==> src/rtl/seg_scan_ctrl.sv <==
`default_nettype none
// ============================================================================
// Module   : seg_scan_ctrl
// Purpose  : 8-digit multiplexed 7-segment scanner with per-digit DRIVE/GAP timing.
//            Define SEG_LZ_BLANK_EN to blank leading zero digits.
// Revision : 1.0  initial release
// ============================================================================
module seg_scan_ctrl #(
  parameter int unsigned SCAN_DIV = 50000,
  parameter int unsigned GAP_CYC  = 8
) (
  input  logic       clk,
  input  logic       rst,
  input  logic       disp_on,
  input  logic       wr_en,
  input  logic [2:0] wr_addr,
  input  logic [4:0] wr_data,
  output logic [7:0] seg,
  output logic [7:0] en,
  output logic [2:0] digit_idx
);

  localparam logic [15:0] C_DIV_LAST = 16'(SCAN_DIV - 1);
  localparam logic [15:0] C_GAP_LAST = 16'(GAP_CYC - 1);

  typedef enum logic [1:0] {
    S_OFF   = 2'd0,
    S_DRIVE = 2'd1,
    S_GAP   = 2'd2
  } state_t;

  state_t      r_state, w_state_nxt;
  logic [15:0] r_cnt, w_cnt_nxt;
  logic [2:0]  r_idx, w_idx_nxt;
  logic [4:0]  r_digit [8];
  logic [4:0]  w_cur;
  logic        w_blank;

  function automatic logic [6:0] f_decode(input logic [3:0] v);
    case (v)
      4'h0: f_decode = 7'h40;
      4'h1: f_decode = 7'h79;
      4'h2: f_decode = 7'h24;
      4'h3: f_decode = 7'h30;
      4'h4: f_decode = 7'h19;
      4'h5: f_decode = 7'h12;
      4'h6: f_decode = 7'h02;
      4'h7: f_decode = 7'h78;
      4'h8: f_decode = 7'h00;
      4'h9: f_decode = 7'h10;
      4'hA: f_decode = 7'h08;
      4'hB: f_decode = 7'h03;
      4'hC: f_decode = 7'h46;
      4'hD: f_decode = 7'h21;
      4'hE: f_decode = 7'h06;
      default: f_decode = 7'h0E;
    endcase
  endfunction

  always_ff @(posedge clk or negedge rst) begin
    if (!rst) begin
      for (int i = 0; i < 8; i++) r_digit[i] <= 5'd0;
    end else if (wr_en) begin
      r_digit[wr_addr] <= wr_data;
    end
  end

  always_ff @(posedge clk or negedge rst) begin
    if (!rst) begin
      r_state <= S_OFF;
      r_cnt   <= 16'd0;
      r_idx   <= 3'd0;
    end else begin
      r_state <= w_state_nxt;
      r_cnt   <= w_cnt_nxt;
      r_idx   <= w_idx_nxt;
    end
  end

  assign w_cur = r_digit[r_idx];

`ifdef SEG_LZ_BLANK_EN
  // w_lz[i]: digit i and every digit above it are zero with dp off
  logic [7:0] w_lz;
  assign w_lz[7] = (r_digit[7] == 5'd0);
  assign w_lz[0] = 1'b0;
  for (genvar gi = 1; gi < 7; gi++) begin : g_lz
    assign w_lz[gi] = (r_digit[gi] == 5'd0) && w_lz[gi+1];
  end
  assign w_blank = w_lz[r_idx];
`else
  assign w_blank = 1'b0;
`endif

  always_comb begin
    w_state_nxt = r_state;
    w_cnt_nxt   = r_cnt;
    w_idx_nxt   = r_idx;
    en          = 8'hFF;
    seg         = 8'hFF;
    case (r_state)
      S_OFF: begin
        if (disp_on) begin
          w_state_nxt = S_DRIVE;
          w_cnt_nxt   = 16'd0;
        end
      end
      S_DRIVE: begin
        en = ~(8'h01 << r_idx);
        if (!w_blank) seg = {~w_cur[4], f_decode(w_cur[3:0])};
        if (!disp_on) begin
          w_state_nxt = S_OFF;
          w_cnt_nxt   = 16'd0;
        end else if (r_cnt == C_DIV_LAST) begin
          w_cnt_nxt = 16'd0;
          if (GAP_CYC == 0) begin
            w_idx_nxt = r_idx + 3'd1;
          end else begin
            w_state_nxt = S_GAP;
          end
        end else begin
          w_cnt_nxt = r_cnt + 16'd1;
        end
      end
      S_GAP: begin
        if (!disp_on) begin
          w_state_nxt = S_OFF;
          w_cnt_nxt   = 16'd0;
        end else if (r_cnt == C_GAP_LAST) begin
          w_state_nxt = S_DRIVE;
          w_cnt_nxt   = 16'd0;
          w_idx_nxt   = r_idx + 3'd1;
        end else begin
          w_cnt_nxt = r_cnt + 16'd1;
        end
      end
      default: begin
        w_state_nxt = S_OFF;
        w_cnt_nxt   = 16'd0;
      end
    endcase
  end

  assign digit_idx = r_idx;

endmodule
`default_nettype wire

==> config.mk <==
export PLATFORM = asap7
export DESIGN_NAME = seg_scan_ctrl
export DESIGN_NICKNAME = d
export VERILOG_FILES = /design/src/rtl/seg_scan_ctrl.sv
export SDC_FILE = /design/constraint.sdc
export NUM_CORES = 1
export LEC_CHECK = 0
export ABC_AREA = 0
export BUFFER_PORTS_ARGS = -buffer_cell BUFx2_ASAP7_75t_R
export CAP_MARGIN = 0
export CORE_MARGIN = 2
export CORE_UTILIZATION = 35
export CORNER = TC
export CTS_CLUSTER_SIZE = 8
export DETAILED_ROUTE_END_ITERATION = 12
export GPL_ROUTABILITY_DRIVEN = 0
export PLACE_DENSITY = 0.57
export REMOVE_ABC_BUFFERS = 1
export SETUP_SLACK_MARGIN = 5.0
export SYNTH_ARGS = -nofsm -noshare
export SYNTH_HDL_FRONTEND = slang
export SYNTH_SLANG_ARGS = --single-unit
==> constraint.sdc <==
# times in ps, capacitances in fF
create_clock -name clk -period 325 [get_ports clk]
set_input_delay 48.75 -clock clk [delete_from_list [all_inputs] [get_ports clk]]
set_output_delay 48.75 -clock clk [all_outputs]
set_load 3 [all_outputs]
**After elaboration in Yosys (flattened, before gate mapping)**

Memories as Yosys holds them, arrays and structs flattened.
Cells that the tools add are included.

- Shifts and indexed selects: 1
- $add $sub $neg: 2
- Equality and inequality tests: 7
- Muxes and demuxes: 20
- Bitwise operators: 4
- Magnitude comparators: 3
- Reduce and logical (&&, ||, !) cells: 4

Operator list:

| operator | count |
|---|---|
| 16-bit 2-to-1 mux | 5 |
| 16-bit case mux with 3 select lines | 1 |
| 40-bit bitwise mux | 1 |
| 16-bit by 1-bit adder with 16-bit output (second input constant) | 1 |
| 16-bit == test (second input constant) | 1 |
| 16-bit by 3-bit == test with 1-bit output (second input constant) | 1 |
| 8-bit 2-to-1 mux | 2 |
| 5-bit binary-select mux with 3-bit select | 1 |
| 5-bit demux with 3-bit select | 1 |
| 5-bit 2-to-1 mux | 3 |
| 2-bit 2-to-1 mux | 5 |
| 4-bit greater-or-equal comparator (second input constant) | 2 |
| 3-bit NOT with 4-bit output | 2 |
| 8-bit NOT | 1 |
| 1-bit by 3-bit << shifter with 8-bit output (first input constant) | 1 |
| 3-bit != test (second input constant) | 2 |
| 2-bit case mux with 3 select lines | 1 |
| 3-bit AND reduction | 2 |
| 4-bit by 1-bit < comparator with 1-bit output (second input constant) | 1 |
| 3-bit by 1-bit adder with 3-bit output (second input constant) | 1 |
| 2-bit by 1-bit == test with 1-bit output (second input constant) | 1 |
| 2-bit == test (second input constant) | 1 |
| 2-bit zero test | 1 |
| 2-bit != test (second input constant) | 1 |
| 2 further kinds | 2 |

- Bits in read-only memories: 112
- Memories: 1
- Bits in registers: 61
- Logic and storage cells: 53
- Input bits: 12
- Output and inout bits: 19

Memory list:

| name | depth | width | read ports | clocked after Yosys merged registers in | write ports | RTL line | RTL |
|---|---|---|---|---|---|---|---|
| (no name shown) | 16 | 7 | 1 | 0 | 0 | 40 | `case (v)` |

**Longest topological paths before layout**

Gate-level depths: netlist of the first run.

- Depth after elaboration: 6
- Mapped depth: 9
- Depth with buffers taken out: 7

**Least setup slack after synthesis of the first run**

No wires, ideal clock.

- Path kind: reg-to-output
- From: register r_idx[2], in the netlist digit_idx[2]
- To: output port seg[3]
- Path slack: -31.2 ps
- Path buffers: 1
- Required time: 276.2 ps
- Arrival time: 307.5 ps
- Stages on the path, launching flop included: 9
- Cell sequence: DFFASRHQNx1 -> INVx2 -> AND2x2 -> OA211x2 -> OR4x1 -> BUFx6f -> AND2x2 -> AND3x1 -> OR4x1

- Word-level cells in the longest chain between the ends: 6

Ends and longest elaborated chain:

| element | RTL line | RTL |
|---|---|---|
| start, declared | 34 | `logic [2:0] r_idx, w_idx_nxt;` |
| start signal, assigned | 76 | `r_idx <= w_idx_nxt;` |
| 3-bit NOT with 4-bit output (not written as such) | 80 | `assign w_cur = r_digit[r_idx];` |
| 5-bit binary-select mux with 3-bit select | 80 |  |
| 5-bit 2-to-1 mux (not written as such) (2 in a row) | 80 |  |
| memory 16 x 7 bit | n/a |  |
| 8-bit 2-to-1 mux | 101 | `case (r_state)` |
| end, declared | 18 | `output logic [7:0] seg,` |

Every way passes these cells. The select of a mux whose other input is x is not followed.

**Worst setup path in the final report of the first run**

- From: register r_idx[1], in the netlist digit_idx[1]
- To: output port seg[3]

Same word-level chain as after synthesis.

==> out/qor.txt, run 1 <==
share of layout cells above drive strength 1: 0.396
Die X: 16.3 µm
I/O pin count: 31
Root Buffer: BUFx4
largest net degree at the start of global routing: 40
clk sink count: 61
cell area after placement: 63.7 µm²
Worst-Skew Late Latency: 63 ps
Routed WL: 1200 µm
pwr/cell area: 8700 mW/mm²
Filler Cells Inserted: 777
post-synthesis async set-or-reset flop share: 1.00
xor and xnor fraction of the mapped netlist area: 0.0334
crit share post-route: 1.36
cts bufs inserted: 9
Setup Crit Path Kind: register to output pin
Setup TNS Final: -846 ps
Starting Density: 0.364
Synth cell types: 36
Lkg Pwr: 57.1 nW
# setup viols final: 10
failing checks: negative setup slack
data required time of the worst path: 276 ps
DR vias/cell: 6.44
gr ovfl total: 0
first-pass GRT wire length: 1910 µm
via count of the first global-routing pass: 3694
Max H-tree Level: 3
clk_skew: 4.61 ps
Slew HR: 0.646
main combinational cell family by area after synthesis: simple AND/OR/NAND/NOR gates
core area: 145 µm²
WL M4: 91 µm
fin nets: 540
actual slew at the worst max-slew pin: 113 ps
Worst Slack Setup Final: -116 ps
max-slew violations: 0
crit path launch type: register
CTS clk-pin slew, worst paths: 20 ps
First-pass DRT Iterations: 5
commonest non-fill, non-tap cells in the layout: BUFx3, DFFASRHQNx1, TIEHIx1
outcome: finished with violations
Hold Fails Final Rpt: 0
Via Count: 3998
crit path max fanout: 8
clk buf depth: 2
yosys warns: 1
fin crit period: 441 ps
detailed-route DRC error count: 0
Max VDD drop: 0.00193 V
Max Cap Viol: 0
Hold WC Path Type: primary input to register
post-synthesis sequential area ratio: 0.438
simple logic cell fraction of the synthesized area: 0.308
Worst Setup End Kind: output pin
area share of fa/ha/maj cells after synthesis: 0.00249
M2 Wirelength: 482 µm
Post-synth top flop: DFFASRHQNx1
Routed Antenna Nets: 0
unrepaired setup endpoints after global routing: yes
die footprint: 265 µm²
Cells after Synth: 377
Global Route Usage Sum: 0.0560
ANT cells: 0
drt first-iter violations: 95
syn_area_per_cell: 0.140 µm²
Compound-Gate Fraction of Synth Area: 0.153
commonest non-fill, non-tap cell in the layout: BUFx3
register bit total from synthesis: 61
mapped cell area: 52.8 µm²
row cnt: 44
Highest Clock Rate: 2270 MHz
# port buffers: 30
die height: 16.3 µm
M3 wire len: 582 µm
Layout area overhead: 27.8%
Design Area, Final: 67.4 µm²
WP data arrival: 392 ps
TritonCTS clock tree: built
post-detail-place hpwl: 884 µm
routed len/inst: 1.93 µm
[report_power, final]
part	internal [mW]	leakage, nW	switching [mW]
registers	0.214	10.4	0.0245
clock network	0.0753	1.84	0.0828
logic	0.107	44.8	0.0834
[cell type report]
class / instances / area, µm² / share of cell area
Clock buffer: 13 / 1.34 / 0.0199
Clock inverter: 3 / 0.233 / 0.00346
Inverter: 29 / 1.36 / 0.0201
Multi-Input combinational cell: 265 / 26.7 / 0.396
Sequential cell: 61 / 23.1 / 0.343
Tap cell: 88 / 2.57 / 0.0380
Tie cell: 61 / 2.67 / 0.0396
Timing Repair Buffer: 101 / 9.46 / 0.140
[logic make-up (layout without fill, tap and decap cells)]
| family | after synthesis | in the layout |
|---|---|---|
| XOR/XNOR | 11 | 11 |
| AO/OA/AOI/OAI | 77 | 77 |
| adder cells (fa/ha/maj) | 1 | 1 |
| AND/OR/NAND/NOR | 176 | 176 |
| buffers and inverters | 50 | 146 |
| flip-flops | 61 | 61 |
| other | 1 | 61 |
[per-layer routing]
metal | GRT usage | up-vias | share of wire
M5 | 0.0218 | 0 | 0.037
M2 | 0.127 | 2215 | 0.40
M6 | 0 | 0 | 0
M4 | 0.0114 | 42 | 0.076
M1 | - | 1534 | -
M3 | 0.112 | 207 | 0.48
M7 | 0 | - | 0
[cell usage after synthesis, drive strengths merged (5+ instances only)]
cell type	n	area, µm²
BUF	21	2.03
OR3	21	1.84
AO21	30	2.62
OR4	13	1.33
OA211	14	1.63
AND4	10	1.02
DFFASRHQN	61	23.1
AND2	26	2.57
NOR2	27	2.36
INV	29	1.33
OA21	19	1.94
XNOR2	5	0.802
OR2	8	0.700
XOR2	6	0.962
NAND2	46	4.02
AND3	20	1.82
[worst max-delay path: stages, from the launching register on]
cell and delay [ps]:
DFFASRHQNx1 72, BUFx6f 29, BUFx6f 20, NAND2x1 8, OA211x2 35, OR3x1 35, NAND2x1 19, NOR2x1 20
AO22x1 30, OR4x1 38, BUFx3 23
[flip-flops by register name (all words and copies together), names as in the netlist]
register	count
r_digit	40
r_state	2
digit_idx	3
r_cnt	16
[final timing paths]
kind / end / depth (start not counted) / startpoint / slack, ps
max in group asynchronous: r_digit[16]$_DFFE_PN0P_ / 3 / rst / 212
min reg2reg: r_digit[26]$_DFFE_PN0P_ / 2 / r_digit[26]$_DFFE_PN0P_ / 71
max reg2reg: r_cnt[5]$_DFFE_PN0P_ / 8 / r_cnt[11]$_DFFE_PN0P_ / 11
min in group asynchronous: r_digit[32]$_DFFE_PN0P_ / 2 / rst / 14
min: r_state[0]$_DFFE_PN0P_ / 2 / disp_on / 10
max: seg[3] / 10 / digit_idx[1]$_DFFE_PN0P_ / -116
[through the flow]
step | cells | worst slack, ps | hold WS, ps | power [mW] | utilization
after CTS | 617 | -115 | 0.327 | 0.587 | 0.461
after global placement | 594 | -48.7 | 69.9 | 0.422 | 0.439
after global routing | 621 | -128 | 6.48 | 0.608 | 0.465
after floorplan | 416 | -154 | 27.6 | 0.365 | -
final | 621 | -116 | 9.93 | 0.587 | 0.465
after detailed placement | 594 | -53.1 | 70.3 | 0.423 | 0.439
[repair_timing]
item,CTS,global route
hold buffers,0,1
setup buffers,5,2
setup endpoints to repair,16,25
cloned,2,1
hold endpoints to repair,0,2
resized for setup,29,11
pin swaps,13,7
(Power assumes the default switching activity.)
==> run 2: changes to the inputs <==
--- a/config.mk
+++ b/config.mk
@@ -7,14 +7,13 @@
 export LEC_CHECK = 0
 export ABC_AREA = 0
 export BUFFER_PORTS_ARGS = -buffer_cell BUFx2_ASAP7_75t_R
-export CAP_MARGIN = 0
 export CORE_MARGIN = 2
-export CORE_UTILIZATION = 35
+export CORE_UTILIZATION = 45
 export CORNER = TC
 export CTS_CLUSTER_SIZE = 8
 export DETAILED_ROUTE_END_ITERATION = 12
 export GPL_ROUTABILITY_DRIVEN = 0
-export PLACE_DENSITY = 0.57
+export PLACE_DENSITY = 0.69
 export REMOVE_ABC_BUFFERS = 1
 export SETUP_SLACK_MARGIN = 5.0
 export SYNTH_ARGS = -nofsm -noshare
==> run 2 against run 1 <==
The flow still finishes with violations (negative setup slack). Non-clock buffer count shrank 5. Clock skew shrank 1.2 ps. Via count grew 0.35%. Count of clock-buffer cells in the layout shrank 1. Flip-flop and latch count is the same. Highest routed layer unchanged. Die area shrank 17%.
==> out/qor.txt, run 2 (same netlist as run 1, synthesis figures left out) <==
core area: 113 µm²
GRT M3 Usage: 0.112
Max H-tree Level: 3
M2 Use GR: 0.156
row cnt: 39
drt first-iter violations: 127
Setup Crit Path Kind: register to output pin
routed len/inst: 1.84 µm
Filler Cells Inserted: 617
WL M4: 102 µm
First-pass DRT Iterations: 4
Max Cap Viol: 0
M2 Wirelength: 461 µm
die height: 14.8 µm
ANT cells: 0
M4 Use GR: 0.0131
# setup viols final: 8
unrepaired setup endpoints after global routing: yes
Routed WL: 1120 µm
outcome: finished with violations
Setup WS pre-CTS: -60.3 ps
Worst-Skew Late Latency: 61 ps
WP data arrival: 394 ps
Root Buffer: BUFx4
Via Count: 4012
crit path max fanout: 7
crit path launch type: register
# port buffers: 30
data required time of the worst path: 276 ps
die footprint: 220 µm²
Critical Path Slowest Stage Cell: DFFASRHQNx1
commonest non-fill, non-tap cell in the layout: BUFx3
pwr/cell area: 8970 mW/mm²
Routed Antenna Nets: 0
Top reg by flops: r_digit
Hold Fails Final Rpt: 0
busiest grt layer: M2
largest net degree at the start of global routing: 34
total chip power: 603 µW
Post-CTS Hold Fix Bufs: 0
failing checks: negative setup slack
Layout area overhead: 27.3%
Setup TNS Final: -863 ps
Starting Density: 0.467
clk sink count: 61
via count of the first global-routing pass: 3604
TritonCTS clock tree: built
commonest non-fill, non-tap cells in the layout: BUFx3, DFFASRHQNx1, TIEHIx1
clk buf depth: 2
Crit Reg-Reg Startpoint: r_cnt[13]$_DFFE_PN0P_
share of layout cells above drive strength 1: 0.386
Max VDD drop: 0.00445 V
Worst path max stage delay: 65 ps
Global Route Usage Sum: 0.0619
first-pass GRT wire length: 1810 µm
Hold WC Path Type: primary input to async pin
Slew HR: 0.556
cell area after placement: 63.1 µm²
Setup crit start: digit_idx[1]$_DFFE_PN0P_
max reg flops: 40
fin nets: 535
worst path cell trace: BUFx6f > BUFx6f > NAND2x1 > OA211x2 > OR3x1 > AND2x2 > AND2x2 > AO22x1 > OR4x1 > BUFx3
clk_skew: 3.38 ps
fin crit period: 443 ps
post-detail-place hpwl: 828 µm
Highest Clock Rate: 2260 MHz
detailed-route DRC error count: 0
Worst Slack Setup Final: -118 ps
cts bufs inserted: 9
max-slew violations: 0
CTS clk-pin slew, worst paths: 23 ps
I/O pin count: 31
DR vias/cell: 6.62
actual slew at the worst max-slew pin: 142 ps
Design Area, Final: 67.2 µm²
M3 wire len: 523 µm
crit share post-route: 1.36
Die X: 14.8 µm
gr ovfl total: 0
Lkg Pwr: 58.0 nW
Worst Setup End Kind: output pin
[run 2: final timing paths]
path                                      endpoint  slack (ps)  depth (start not counted)
setup / recovery                            seg[3]        -118                         10
hold / removal              r_digit[7]$_DFFE_PN0P_           1                          1
setup reg to reg              r_cnt[0]$_DFFE_PN0P_          14                          8
hold reg to reg            r_digit[39]$_DFFE_PN0P_          69                          2
max in group asynchronous  r_digit[11]$_DFFE_PN0P_         231                          2
min in group clk            r_state[0]$_DFFE_PN0P_          10                          2
[run 2: layout make-up]
type,count,area (µm²),share of cell area
well taps,78,2.27,0.0338
flip-flops and latches,61,23.1,0.344
tie cells,61,2.67,0.0397
clock buffers,12,1.50,0.0223
repair buffers,96,9.30,0.138
multi-input cells,265,26.6,0.396
clock inverters,4,0.335,0.00499
inverters,29,1.39,0.0206
[run 2: layer usage]
layer | vias up | share of wire
M1 | 1524 | -
M2 | 2233 | 0.41
M3 | 227 | 0.47
M4 | 28 | 0.091
M5 | 0 | 0.028
M6 | 0 | 0
M7 | - | 0
[run 2: stage by stage]
| stage | cells | util | hold slack, ps |
|---|---|---|---|
| 2_1_floorplan | 416 | - | 27.6 |
| 3_3_place_gp | 581 | 0.558 | 69.5 |
| 3_5_place_dp | 581 | 0.558 | 69.8 |
| 4_1_cts | 602 | 0.586 | 3.89 |
| 5_1_grt | 606 | 0.594 | 3.03 |
| 6_report | 606 | 0.594 | 1.20 |
[run 2: repair_timing]
action	in CTS	in global routing
setup buffers	4	4
pin swaps	5	5
hold endpoints to repair	0	0
resized for setup	25	13
endpoints found under the setup margin	15	18
cloned	1	0
[run 2: power by group]
group          internal [mW]  switching [mW]
Sequential             0.214          0.0251
Clock                 0.0910          0.0872
Combinational          0.104          0.0818
Total                  0.409           0.194
[run 2: critical path: cells and delay by family (launching register included)]
| family | cells | cell delay, ps |
|---|---|---|
| AND/OR/NAND/NOR | 5 | 132 |
| buffers and inverters | 3 | 71 |
| flip-flops | 1 | 65 |
| AO/OA/AOI/OAI | 2 | 62 |
==> run 3: changes to the inputs <==
--- a/config.mk
+++ b/config.mk
@@ -13,7 +13,7 @@
 export CTS_CLUSTER_SIZE = 8
 export DETAILED_ROUTE_END_ITERATION = 12
 export GPL_ROUTABILITY_DRIVEN = 0
-export PLACE_DENSITY = 0.69
+export PLACE_DENSITY = 0.67
 export REMOVE_ABC_BUFFERS = 1
 export SETUP_SLACK_MARGIN = 5.0
 export SYNTH_ARGS = -nofsm -noshare
==> constraint.sdc (replaced) <==
# times in ps, capacitances in fF
create_clock -name clk -period 550 [get_ports clk]
set_input_delay 82.5 -clock clk [delete_from_list [all_inputs] [get_ports clk]]
set_output_delay 82.5 -clock clk [all_outputs]
set_load 3 [all_outputs]
==> run 3 against run 2 <==
The flow now finishes without violations. Clock skew decreased by 0.050 ps. Largest power group unchanged. Critical path depth decreased by 2. Combinational power decreased by 53%. Sequential share of layout area increased by 4.0 points. Critical path type unchanged. Largest cell class unchanged. Total power decreased by 44%. Via count decreased by 7.4%. Global-route usage decreased by 0.31 points. Die area unchanged. First-iteration DRC count increased by 64%. Hold slack improved by 42 ps. Flip-flop and latch count unchanged.
==> out/qor.txt, run 3 (same netlist as run 1, synthesis figures left out) <==
outcome: finished, final reports clean
Layout area overhead: 14.2%
Top delay family on crit path: simple AND/OR/NAND/NOR gates
Routed WL: 1060 µm
CTS clk-pin slew, worst paths: 21 ps
fin nets: 475
Slew HR: 0.432
clk buf depth: 2
Routed Antenna Nets: 0
Hold WC Path Type: primary input to async pin
Setup TNS Final: 0 ps
pwr/cell area: 5600 mW/mm²
M2 Wirelength: 425 µm
CP bufs+invs: 2
Max VDD drop: 0.00248 V
Inst Count DP: 528
busiest grt layer: M2
# setup viols final: 0
die footprint: 220 µm²
Worst-Skew Late Latency: 61 ps
fin crit period: 520 ps
hold slack: 42.8 ps
max-slew violations: 0
cell area after placement: 58.3 µm²
die height: 14.8 µm
via count of the first global-routing pass: 3311
Post-CTS Hold Fix Bufs: 0
post-detail-place hpwl: 749 µm
Hold Fails Final Rpt: 0
TritonCTS clock tree: built
detailed-route DRC error count: 0
core area: 113 µm²
Via Count: 3715
M3 wire len: 516 µm
I/O pin count: 31
M2 Use GR: 0.140
Setup Crit Path Kind: register to output pin
DR vias/cell: 6.82
ANT cells: 0
WL M4: 82 µm
Design Area, Final: 60.3 µm²
Worst path max stage delay: 84 ps
Root Buffer: BUFx4
Resized cells post-CTS: 0
Top reg by flops: r_digit
Worst Setup End Kind: output pin
gr ovfl total: 0
max reg flops: 40
GRT M3 Usage: 0.111
crit share post-route: 0.945
# port buffers: 30
post-CTS setup buffers: 0
worst path cell trace: BUFx6f > NAND2x1 > OA211x2 > OR4x1 > AND2x2 > AND3x1 > OR4x1 > BUFx2
utilization after layout: 0.533
crit path launch type: register
Lkg Pwr: 43.4 nW
data required time of the worst path: 468 ps
largest net degree at the start of global routing: 39
commonest non-fill, non-tap cells in the layout: DFFASRHQNx1, TIEHIx1, NAND2x1
WP data arrival: 437 ps
crit path max fanout: 31
first-pass GRT wire length: 1690 µm
M4 Use GR: 0.0131
R2R Setup Slk: 166 ps
Highest Clock Rate: 1920 MHz
clk_skew: 3.33 ps
clk sink count: 61
Starting Density: 0.467
drt first-iter violations: 208
actual slew at the worst max-slew pin: 182 ps
Global Route Usage Sum: 0.0587
share of layout cells above drive strength 1: 0.300
row cnt: 39
unrepaired setup endpoints after global routing: no
Critical Path Slowest Stage Cell: DFFASRHQNx1
routed len/inst: 1.95 µm
Die X: 14.8 µm
First-pass DRT Iterations: 4
cts bufs inserted: 9
Most common cell on crit path: OR4x1
Max Cap Viol: 0
Max H-tree Level: 3
final std cells w/o fill: 545
## run 3: cell count changes in the layout (fill, tap and decap cells not counted), moves of 2 or more
cell	before	now
BUFx6f	8	1
BUFx12f	4	0
BUFx2	18	30
AND2x2	17	21
NAND2x2	2	0
INVx4	3	0
AND2x4	9	5
BUFx3	66	5
INVx3	1	3
NAND2x1	44	46
## run 3: cell type report
class	instances	area, µm²
sequential	61	23.1
inverter	29	1.33
multi-input combinational	265	26.3
fill	625	52.9
tie	61	2.67
tap	78	2.27
timing repair buffer	36	2.77
clock buffer	13	1.71
clock inverter	2	0.146
## run 3: path summary, 6_finish.rpt
path,start,end,depth (start not counted)
worst max register to register,r_cnt[11]$_DFFE_PN0P_,r_cnt[10]$_DFFE_PN0P_,7
min in group clk,disp_on,r_state[0]$_DFFE_PN0P_,2
worst min register to register,r_digit[29]$_DFFE_PN0P_,r_digit[29]$_DFFE_PN0P_,2
worst min-delay path,rst,r_digit[7]$_DFFE_PN0P_,1
worst max-delay path,digit_idx[1]$_DFFE_PN0P_,seg[3],8
max in group asynchronous,rst,r_cnt[4]$_DFFE_PN0P_,2
## run 3: power by group
part / switching (mW) / internal, mW / total [mW]
registers: 0.0154 / 0.127 / 0.142
clock network: 0.0482 / 0.0595 / 0.108
logic: 0.0422 / 0.0457 / 0.0880
## run 3: per-layer routing
| metal | vias up | share of wire |
|---|---|---|
| M3 | 179 | 0.49 |
| M4 | 32 | 0.077 |
| M2 | 2101 | 0.40 |
| M7 | - | 0 |
| M6 | 0 | 0 |
| M5 | 0 | 0.036 |
| M1 | 1403 | - |
## run 3: metrics by stage
| stage | worst slack, ps | power (mW) |
|---|---|---|
| after floorplan | 37.7 | 0.215 |
| after global routing | 14.6 | 0.350 |
| after CTS | 17.6 | 0.339 |
| final | 30.5 | 0.338 |
| after detailed placement | 87.4 | 0.233 |
| after global placement | 92.6 | 0.232 |
